<file path="src/rtl/ccp_pkg.sv">
// Shared message encodings, field widths and helpers for the L1.5 crossbar and memory model.
package ccp_pkg;

    localparam int MSG_WIDTH  = 8;
    localparam int DATA_WIDTH = 64;
    localparam int TAG_WIDTH  = 5;
    localparam int MESI_WIDTH = 2;

    localparam logic [MSG_WIDTH-1:0] MSG_TYPE_EMPTY        = 8'd0;
    localparam logic [MSG_WIDTH-1:0] MSG_TYPE_LOAD_REQ     = 8'd31;
    localparam logic [MSG_WIDTH-1:0] MSG_TYPE_STORE_REQ    = 8'd2;
    localparam logic [MSG_WIDTH-1:0] MSG_TYPE_NODATA_ACK   = 8'd28;
    localparam logic [MSG_WIDTH-1:0] MSG_TYPE_DATA_ACK     = 8'd30;
    localparam logic [MSG_WIDTH-1:0] MSG_TYPE_INV_FWD      = 8'd16;
    localparam logic [MSG_WIDTH-1:0] MSG_TYPE_LOAD_MEM     = 8'd19;
    localparam logic [MSG_WIDTH-1:0] MSG_TYPE_STORE_MEM    = 8'd20;
    localparam logic [MSG_WIDTH-1:0] MSG_TYPE_LOAD_MEM_ACK = 8'd24;

    function automatic logic is_mem_req(input logic [MSG_WIDTH-1:0] msg_type);
        return (msg_type == MSG_TYPE_LOAD_MEM) || (msg_type == MSG_TYPE_STORE_MEM);
    endfunction

endpackage

</file>
<file path="src/rtl/ccp_rr_arb.sv">
// Round-robin arbiter: searches from the pointer upward with wrap, pointer moves past the winner on advance.
module ccp_rr_arb #(
    parameter int N     = 4,
    parameter int PTR_W = $clog2(N)
) (
    input  logic             clk,
    input  logic             rst,
    input  logic [N-1:0]     req,
    input  logic             advance,
    output logic [N-1:0]     grant,
    output logic [PTR_W-1:0] winner,
    output logic             any
);

    logic [PTR_W-1:0] ptr_reg;
    logic [PTR_W-1:0] ptr_next;

    always_comb begin
        any    = 1'b0;
        winner = '0;
        grant  = '0;
        for (int k = 0; k < N; k++) begin
            if (!any && req[(int'(ptr_reg) + k) % N]) begin
                any    = 1'b1;
                winner = PTR_W'((int'(ptr_reg) + k) % N);
            end
        end
        if (any) begin
            grant[winner] = 1'b1;
        end
    end

    always_comb begin
        ptr_next = ptr_reg;
        if (advance && any) begin
            ptr_next = (int'(winner) == N - 1) ? '0 : winner + 1'b1;
        end
    end

    always_ff @(posedge clk or posedge rst) begin
        if (rst) begin
            ptr_reg <= '0;
        end else begin
            ptr_reg <= ptr_next;
        end
    end

endmodule

</file>
<file path="src/rtl/l15_xbar_mem.sv">
// N-core L1.5 crossbar with round-robin msg1/msg3 arbitration and a fixed-latency backing memory.
// Optional error status and request-stability checking: define CCP_XBAR_ERR_EN.
module l15_xbar_mem
    import ccp_pkg::*;
#(
    parameter int NUM_CORES   = 4,
    parameter int MEM_LATENCY = 2,
    parameter int MEM_DEPTH   = 32,
    localparam int SRC_W      = $clog2(NUM_CORES)
) (
    input  logic                             clk,
    input  logic                             rst,
    input  logic [MSG_WIDTH-1:0]             msg2_type,
    input  logic [DATA_WIDTH-1:0]            msg2_data,
    input  logic [TAG_WIDTH-1:0]             msg2_tag,
    input  logic [TAG_WIDTH-1:0]             msg2_load_tag,
    input  logic [MESI_WIDTH-1:0]            mesi_send,
    input  logic [SRC_W-1:0]                 cache_owner,
    input  logic [NUM_CORES-1:0]             share_list,
    output logic                             msg2_ready,
    output logic [NUM_CORES*MSG_WIDTH-1:0]   core_msg2_type,
    output logic [NUM_CORES*DATA_WIDTH-1:0]  core_msg2_data,
    output logic [NUM_CORES*TAG_WIDTH-1:0]   core_msg2_tag,
    output logic [NUM_CORES*MESI_WIDTH-1:0]  core_msg2_mesi,
    input  logic [NUM_CORES*MSG_WIDTH-1:0]   core_msg1_type,
    input  logic [NUM_CORES*DATA_WIDTH-1:0]  core_msg1_data,
    input  logic [NUM_CORES*TAG_WIDTH-1:0]   core_msg1_tag,
    output logic [NUM_CORES-1:0]             core_msg1_grant,
    input  logic [NUM_CORES*MSG_WIDTH-1:0]   core_msg3_type,
    input  logic [NUM_CORES*DATA_WIDTH-1:0]  core_msg3_data,
    input  logic [NUM_CORES*TAG_WIDTH-1:0]   core_msg3_tag,
    output logic [NUM_CORES-1:0]             core_msg3_grant,
    output logic [MSG_WIDTH-1:0]             msg1_type,
    output logic [DATA_WIDTH-1:0]            msg1_data,
    output logic [TAG_WIDTH-1:0]             msg1_tag,
    output logic [SRC_W-1:0]                 msg1_source,
    input  logic                             msg1_ready,
    output logic [MSG_WIDTH-1:0]             msg3_type,
    output logic [DATA_WIDTH-1:0]            msg3_data,
    output logic [TAG_WIDTH-1:0]             msg3_tag,
    output logic [SRC_W-1:0]                 msg3_source,
    input  logic                             msg3_ready,
    output logic [1:0]                       err_status
);

    localparam int CNT_W = $clog2(MEM_LATENCY + 1);

    logic [MSG_WIDTH-1:0]  c1_type [NUM_CORES];
    logic [DATA_WIDTH-1:0] c1_data [NUM_CORES];
    logic [TAG_WIDTH-1:0]  c1_tag  [NUM_CORES];
    logic [MSG_WIDTH-1:0]  c3_type [NUM_CORES];
    logic [DATA_WIDTH-1:0] c3_data [NUM_CORES];
    logic [TAG_WIDTH-1:0]  c3_tag  [NUM_CORES];
    logic [NUM_CORES-1:0]  req1, req3, core_hit;

    logic inv_fwd, unicast;
    assign inv_fwd = (msg2_type == MSG_TYPE_INV_FWD);
    assign unicast = (msg2_type != MSG_TYPE_EMPTY) && !inv_fwd && !is_mem_req(msg2_type);

    // Owner comparison only matches real core indices, so out-of-range owners are dropped here.
    generate
        for (genvar gi = 0; gi < NUM_CORES; gi++) begin : g_core
            assign c1_type[gi] = core_msg1_type[gi*MSG_WIDTH +: MSG_WIDTH];
            assign c1_data[gi] = core_msg1_data[gi*DATA_WIDTH +: DATA_WIDTH];
            assign c1_tag[gi]  = core_msg1_tag[gi*TAG_WIDTH +: TAG_WIDTH];
            assign c3_type[gi] = core_msg3_type[gi*MSG_WIDTH +: MSG_WIDTH];
            assign c3_data[gi] = core_msg3_data[gi*DATA_WIDTH +: DATA_WIDTH];
            assign c3_tag[gi]  = core_msg3_tag[gi*TAG_WIDTH +: TAG_WIDTH];
            assign req1[gi]    = (c1_type[gi] != MSG_TYPE_EMPTY);
            assign req3[gi]    = (c3_type[gi] != MSG_TYPE_EMPTY);

            assign core_hit[gi] = inv_fwd ? share_list[gi]
                                          : (unicast && (cache_owner == SRC_W'(gi)));
            assign core_msg2_type[gi*MSG_WIDTH +: MSG_WIDTH]    = core_hit[gi] ? msg2_type : MSG_TYPE_EMPTY;
            assign core_msg2_data[gi*DATA_WIDTH +: DATA_WIDTH]  = core_hit[gi] ? msg2_data : '0;
            assign core_msg2_tag[gi*TAG_WIDTH +: TAG_WIDTH]     = core_hit[gi] ? msg2_tag  : '0;
            assign core_msg2_mesi[gi*MESI_WIDTH +: MESI_WIDTH]  = core_hit[gi] ? mesi_send : '0;
        end
    endgenerate

    // Backing memory and the single outstanding ACK
    logic [DATA_WIDTH-1:0] mem_reg [MEM_DEPTH];
    logic [DATA_WIDTH-1:0] ack_data_reg;
    logic [TAG_WIDTH-1:0]  ack_tag_reg;
    logic                  mem_pend_reg;
    logic [CNT_W-1:0]      cnt_reg;
    logic                  mem_accept, ack_eligible, ack_load;
    logic                  msg1_free, msg3_free, msg3_core_adv;

    assign msg2_ready   = !mem_pend_reg;
    assign mem_accept   = msg2_ready && is_mem_req(msg2_type);
    assign ack_eligible = mem_pend_reg && (cnt_reg == '0);
    assign ack_load     = msg3_free && ack_eligible;

    always_ff @(posedge clk or posedge rst) begin
        if (rst) begin
            for (int i = 0; i < MEM_DEPTH; i++) begin
                mem_reg[i] <= '0;
            end
            ack_data_reg <= '0;
            ack_tag_reg  <= '0;
            mem_pend_reg <= 1'b0;
            cnt_reg      <= '0;
        end else if (mem_accept) begin
            ack_data_reg <= mem_reg[msg2_load_tag];
            ack_tag_reg  <= msg2_load_tag;
            mem_pend_reg <= 1'b1;
            cnt_reg      <= CNT_W'(MEM_LATENCY - 1);
            if (msg2_type == MSG_TYPE_STORE_MEM) begin
                mem_reg[msg2_tag] <= msg2_data;
            end
        end else begin
            if (ack_load) begin
                mem_pend_reg <= 1'b0;
            end
            if (mem_pend_reg && (cnt_reg != '0)) begin
                cnt_reg <= cnt_reg - 1'b1;
            end
        end
    end

    logic [NUM_CORES-1:0] grant1, grant3;
    logic [SRC_W-1:0]     win1, win3;
    logic                 any1, any3;

    assign msg1_free     = (msg1_type == MSG_TYPE_EMPTY) || msg1_ready;
    assign msg3_free     = (msg3_type == MSG_TYPE_EMPTY) || msg3_ready;
    assign msg3_core_adv = msg3_free && !ack_eligible;

    ccp_rr_arb #(.N(NUM_CORES)) u_arb1 (
        .clk     (clk),
        .rst     (rst),
        .req     (req1),
        .advance (msg1_free),
        .grant   (grant1),
        .winner  (win1),
        .any     (any1)
    );

    ccp_rr_arb #(.N(NUM_CORES)) u_arb3 (
        .clk     (clk),
        .rst     (rst),
        .req     (req3),
        .advance (msg3_core_adv),
        .grant   (grant3),
        .winner  (win3),
        .any     (any3)
    );

    assign core_msg1_grant = msg1_free ? grant1 : '0;
    assign core_msg3_grant = msg3_core_adv ? grant3 : '0;

    always_ff @(posedge clk or posedge rst) begin
        if (rst) begin
            msg1_type   <= MSG_TYPE_EMPTY;
            msg1_data   <= '0;
            msg1_tag    <= '0;
            msg1_source <= '0;
        end else if (msg1_free) begin
            msg1_type   <= any1 ? c1_type[win1] : MSG_TYPE_EMPTY;
            msg1_data   <= any1 ? c1_data[win1] : '0;
            msg1_tag    <= any1 ? c1_tag[win1]  : '0;
            msg1_source <= any1 ? win1          : '0;
        end
    end

    // Memory ACK takes priority over every core on msg3
    always_ff @(posedge clk or posedge rst) begin
        if (rst) begin
            msg3_type   <= MSG_TYPE_EMPTY;
            msg3_data   <= '0;
            msg3_tag    <= '0;
            msg3_source <= '0;
        end else if (msg3_free) begin
            if (ack_eligible) begin
                msg3_type   <= MSG_TYPE_LOAD_MEM_ACK;
                msg3_data   <= ack_data_reg;
                msg3_tag    <= ack_tag_reg;
                msg3_source <= '0;
            end else begin
                msg3_type   <= any3 ? c3_type[win3] : MSG_TYPE_EMPTY;
                msg3_data   <= any3 ? c3_data[win3] : '0;
                msg3_tag    <= any3 ? c3_tag[win3]  : '0;
                msg3_source <= any3 ? win3          : '0;
            end
        end
    end

`ifdef CCP_XBAR_ERR_EN
    logic [1:0] err_reg;
    logic       owner_oor;

    assign owner_oor  = unicast && (32'(cache_owner) >= 32'(NUM_CORES));
    assign err_status = err_reg;

    always_ff @(posedge clk or posedge rst) begin
        if (rst) begin
            err_reg <= '0;
        end else begin
            if (owner_oor) begin
                err_reg[0] <= 1'b1;
            end
            if (is_mem_req(msg2_type) && !msg2_ready) begin
                err_reg[1] <= 1'b1;
            end
        end
    end

    // A core that was requesting but not granted last cycle must present the identical request now.
    generate
        for (genvar gi = 0; gi < NUM_CORES; gi++) begin : g_stable
            logic                                      hold1_reg, hold3_reg;
            logic [MSG_WIDTH+DATA_WIDTH+TAG_WIDTH-1:0] prev1_reg, prev3_reg;

            always_ff @(posedge clk or posedge rst) begin
                if (rst) begin
                    hold1_reg <= 1'b0;
                    hold3_reg <= 1'b0;
                    prev1_reg <= '0;
                    prev3_reg <= '0;
                end else begin
                    assert (!hold1_reg || ({c1_type[gi], c1_data[gi], c1_tag[gi]} == prev1_reg))
                        else $error("core %0d msg1 request changed while ungranted", gi);
                    assert (!hold3_reg || ({c3_type[gi], c3_data[gi], c3_tag[gi]} == prev3_reg))
                        else $error("core %0d msg3 request changed while ungranted", gi);
                    hold1_reg <= req1[gi] && !core_msg1_grant[gi];
                    hold3_reg <= req3[gi] && !core_msg3_grant[gi];
                    prev1_reg <= {c1_type[gi], c1_data[gi], c1_tag[gi]};
                    prev3_reg <= {c3_type[gi], c3_data[gi], c3_tag[gi]};
                end
            end
        end
    endgenerate
`else
    assign err_status = '0;
`endif

endmodule

</file>
<file path="config.mk">
export PLATFORM = ihp-sg13g2
export DESIGN_NAME = l15_xbar_mem
export DESIGN_NICKNAME = d
export VERILOG_FILES = /design/src/rtl/ccp_pkg.sv /design/src/rtl/ccp_rr_arb.sv /design/src/rtl/l15_xbar_mem.sv
export SDC_FILE = /design/constraint.sdc
export NUM_CORES = 2
export LEC_CHECK = 0
export BUFFER_PORTS_ARGS = -buffer_cell sg13g2_buf_2
export CAP_MARGIN = 40
export CORE_ASPECT_RATIO = 0.6
export CORE_MARGIN = 25
export CORE_UTILIZATION = 50
export DETAILED_ROUTE_END_ITERATION = 10
export PLACE_DENSITY_LB_ADDON = 0.08
export SETUP_SLACK_MARGIN = 0.1
export SYNTH_ARGS = -nofsm -noshare
export SYNTH_HDL_FRONTEND = slang
export SYNTH_SLANG_ARGS = --single-unit
</file>
<file path="constraint.sdc">
create_clock -name clk -period 55.8 [get_ports clk]
set_input_delay 13.95 -clock clk [delete_from_list [all_inputs] [get_ports clk]]
set_output_delay 13.95 -clock clk [all_outputs]
set_load 0.02 [all_outputs]
</file>
==> impl_results.md <==
* Status: finished clean
* Worst EP arrival at 17.18 ns
* Critical Path RT at 41.85 ns
* Static leakage at 12.8 uW
* Via Count at 76777
* Post-synthesis mux area share at 0.292
* Min-Delay Startpoint: cnt_reg[1]
* Netlist cell types at 35
* Compound-Gate Fraction of Synth Area at 0.0467
* Tcrit/Tclk final at 0.558
* CTS max path bufs at 4
* Hold Crit Class: register to register
* Max Clock Freq at 32.1 MHz
* CTS Hold Bufs at 0
* Post-synthesis xor/xnor area fraction at 0.000139
* Worst Max-Slew Pin Slew at 1.04 ns
* Synth Cell Area at 208000 um^2
* Total track usage at 0.137
* Largest net degree at the start of global routing at 9
* PortBufs at 1192
* Worst-path fanout max at 8
* Most frequent cells in the layout: dfrbpq_1 (2282), mux2_1 (2083), buf_1 (1652)
* Post-CTS Setup Bufs at 0
* Simple-gate share of the synthesized area at 0.0571
* CTS clk-pin slew, worst paths at 0.02 ns
* Final setup violation count at 0
* Worst-Skew Late Latency at 0.44 ns
* Worst r2r dst: mem_reg[218]
* RSZ-0062 raised after global routing: false
* Placed inst area at 218000 um^2
* Finished Cell Area at 236000 um^2
* Metal3 wire len at 266000 um
* Slowest CP cell: o21ai_1
* Post-synthesis sequential area ratio at 0.537
* Max cap viols at 0
* Area of the die at 485000 um^2
* Tapcells at 0
* Most used cell, CP: buf_1
* Die Y at 550 um
* WHS Path Cells at 2
* Vias in the first global route at 83123
* Remaining Overflow, GRT at 0
* Dpl ws at 24.29 ns
* Commonest non-fill, non-tap cell in the layout: dfrbpq_1
* Cts repair resizes at 0
* Net count, final at 11304
* Metal2 Routed Length at 262000 um
* Max-fanout violation count at 0
* CTS Buf Count at 359
* Synth warn at 1
* Final Power at 4410 uW
* N_diodes at 0
* CP cell instances: buf_2, buf_1, and2_1, a22oi_1, nand2b_1, nand2b_1, o21ai_1, buf_1, buf_1, buf_1, buf_1, buf_1, buf_1, and2_1, buf_2
* CTS tree: done
* Reg2Reg Depth at 12
* Setup CP Type: input pin to output pin
* Routed len/inst at 50.8 um
* Detailed Route WL at 540000 um
* Starting density of the core at 0.505
* Top_reg_cell synth: dfrbpq_1
* Final worst slack at 24.67 ns
* Clock skew at 0.0198 ns
* Flop2flop setup slack at 51.33 ns
* Root buffer cell: buf_16
* Worst Setup Start Kind: input pin
* FF-to-FF Start: mem_pend_reg
* Slowest Stage Delay on Critical Path at 0.79 ns
* Main combinational cell family by area after synthesis: multiplexers
* Hold Fails Final Rpt at 0
* Syn Inst Count at 8379
* CORE AREA at 412000 um^2
* Crit path capture type: output pin
* RePlAce Congestion at 0.573
* Share of cells above drive strength 1 at 0.153
* Detailed Place HPWL at 424000 um
* Antenna viol nets, final at 0
* PwrDens at 18.7 nW/um^2
* Sink Count at 2282
* Metal4 WL at 10600 um
* Critical path's top delay family: buffers and inverters
* Worst vdd ir at 0.372 mV
* Residual DRC at 0
* Initial antenna violation count at 9
* Max reg flops at 2048
* WHS Endpoint: cnt_reg[1]
* #FFs+latches synth at 2282
* Row cnt at 131
* DRT Pass-1 Iters at 7
* Area growth syn-to-layout at 13.5%
* First-pass GRT wire length at 755000 um
* H-Tree Depth at 6
* Max Slew Vio Count at 0
* Min cycle time layout at 31.13 ns
* Routed vias/inst at 7.22
* Avg Cell Area, Syn at 24.8 um^2
* Fillers at 19765
* Chip Width at 883 um
* Buf+Inv Stages, Crit Path at 9
* Setup TNS at 0 ns
* Ports at 1195
* DR iter-0 viols at 4488
* Rel. slew slack at 0.585
## logic make-up after synthesis
group,Yosys count
other,1
multiplexers,2688
flip-flops,2282
buffers and inverters,1221
XOR/XNOR,2
AND/OR/NAND/NOR,1196
AO/OA/AOI/OAI,989
## report_power, final
group | total (uW) | switching, uW | internal (uW)
logic | 495 | 299 | 194
registers | 2360 | 41.7 | 2310
clock network | 1560 | 521 | 1030
total | 4410 | 862 | 3530
## cell usage after synthesis, drive strengths merged, types with 3 or more instances
cell | n | area share
nand2 | 131 | 0.0048
dfrbpq | 2282 | 0.54
a221oi | 77 | 0.0054
nand3 | 147 | 0.0064
buf | 991 | 0.060
and2 | 335 | 0.015
nor2b | 124 | 0.0054
mux4 | 605 | 0.11
nand3b | 71 | 0.0043
nand2b | 41 | 0.0019
and4 | 3 | 0.00021
a22oi | 5 | 0.00026
nor3 | 8 | 0.00056
inv | 230 | 0.0060
mux2 | 2083 | 0.18
nor2 | 87 | 0.0032
nand4 | 4 | 0.00021
a21oi | 396 | 0.017
o21ai | 423 | 0.018
a21o | 88 | 0.0054
and3 | 218 | 0.013
nor4 | 24 | 0.0021
## per-stage QoR
| step | instances | hold WS [ns] | util |
|---|---|---|---|
| global placement | 10233 | 0.271 | 0.530 |
| floorplan | 8380 | 0.260 | - |
| finish | 10627 | 0.285 | 0.573 |
| detailed placement | 10233 | 0.274 | 0.530 |
| CTS | 10627 | 0.282 | 0.573 |
| global route | 10627 | 0.305 | 0.573 |
## how the worst max path moves through the flow
stage                                     end    startpoint  depth (start not counted)
after floorplan               ack_data_reg[0]           rst                          1
after global placement    core_msg2_data[148]  msg2_type[4]                         14
after detailed placement  core_msg2_data[149]  msg2_type[4]                         14
after CTS                 core_msg2_data[149]  msg2_type[4]                         14
after global routing      core_msg2_data[161]  msg2_type[4]                         14
final                     core_msg2_data[149]  msg2_type[0]                         15
## layer usage
layer	part of all wire	global-route usage
Metal2	0.49	0.301
Metal3	0.49	0.248
Metal4	0.020	0.00147
Metal5	0.0016	0.000433
## worst register-to-register path, stage by stage (launching register included)
cell and delay, ns:
dfrbpq_1 0.27, nor2b_1 0.17, nand4_1 0.66, or2_1 0.32, nor3_2 0.20, nand2_2 0.34
buf_1 0.42, buf_1 0.39, buf_1 0.36, buf_1 0.41, buf_1 0.35, buf_1 0.28
mux2_1 0.19
## layout make-up
| cell class | instances | area (um^2) | share of cell area |
|---|---|---|---|
| Inverter | 230 | 1250 | 0.00530 |
| Tie cell | 2 | 14.5 | 0.0000615 |
| Multi-Input combinational cell | 4875 | 82500 | 0.349 |
| Sequential cell | 2282 | 112000 | 0.473 |
| Timing Repair Buffer | 2844 | 22800 | 0.0965 |
| Clock buffer | 394 | 17900 | 0.0757 |
Power figures use the tool's default switching activity.
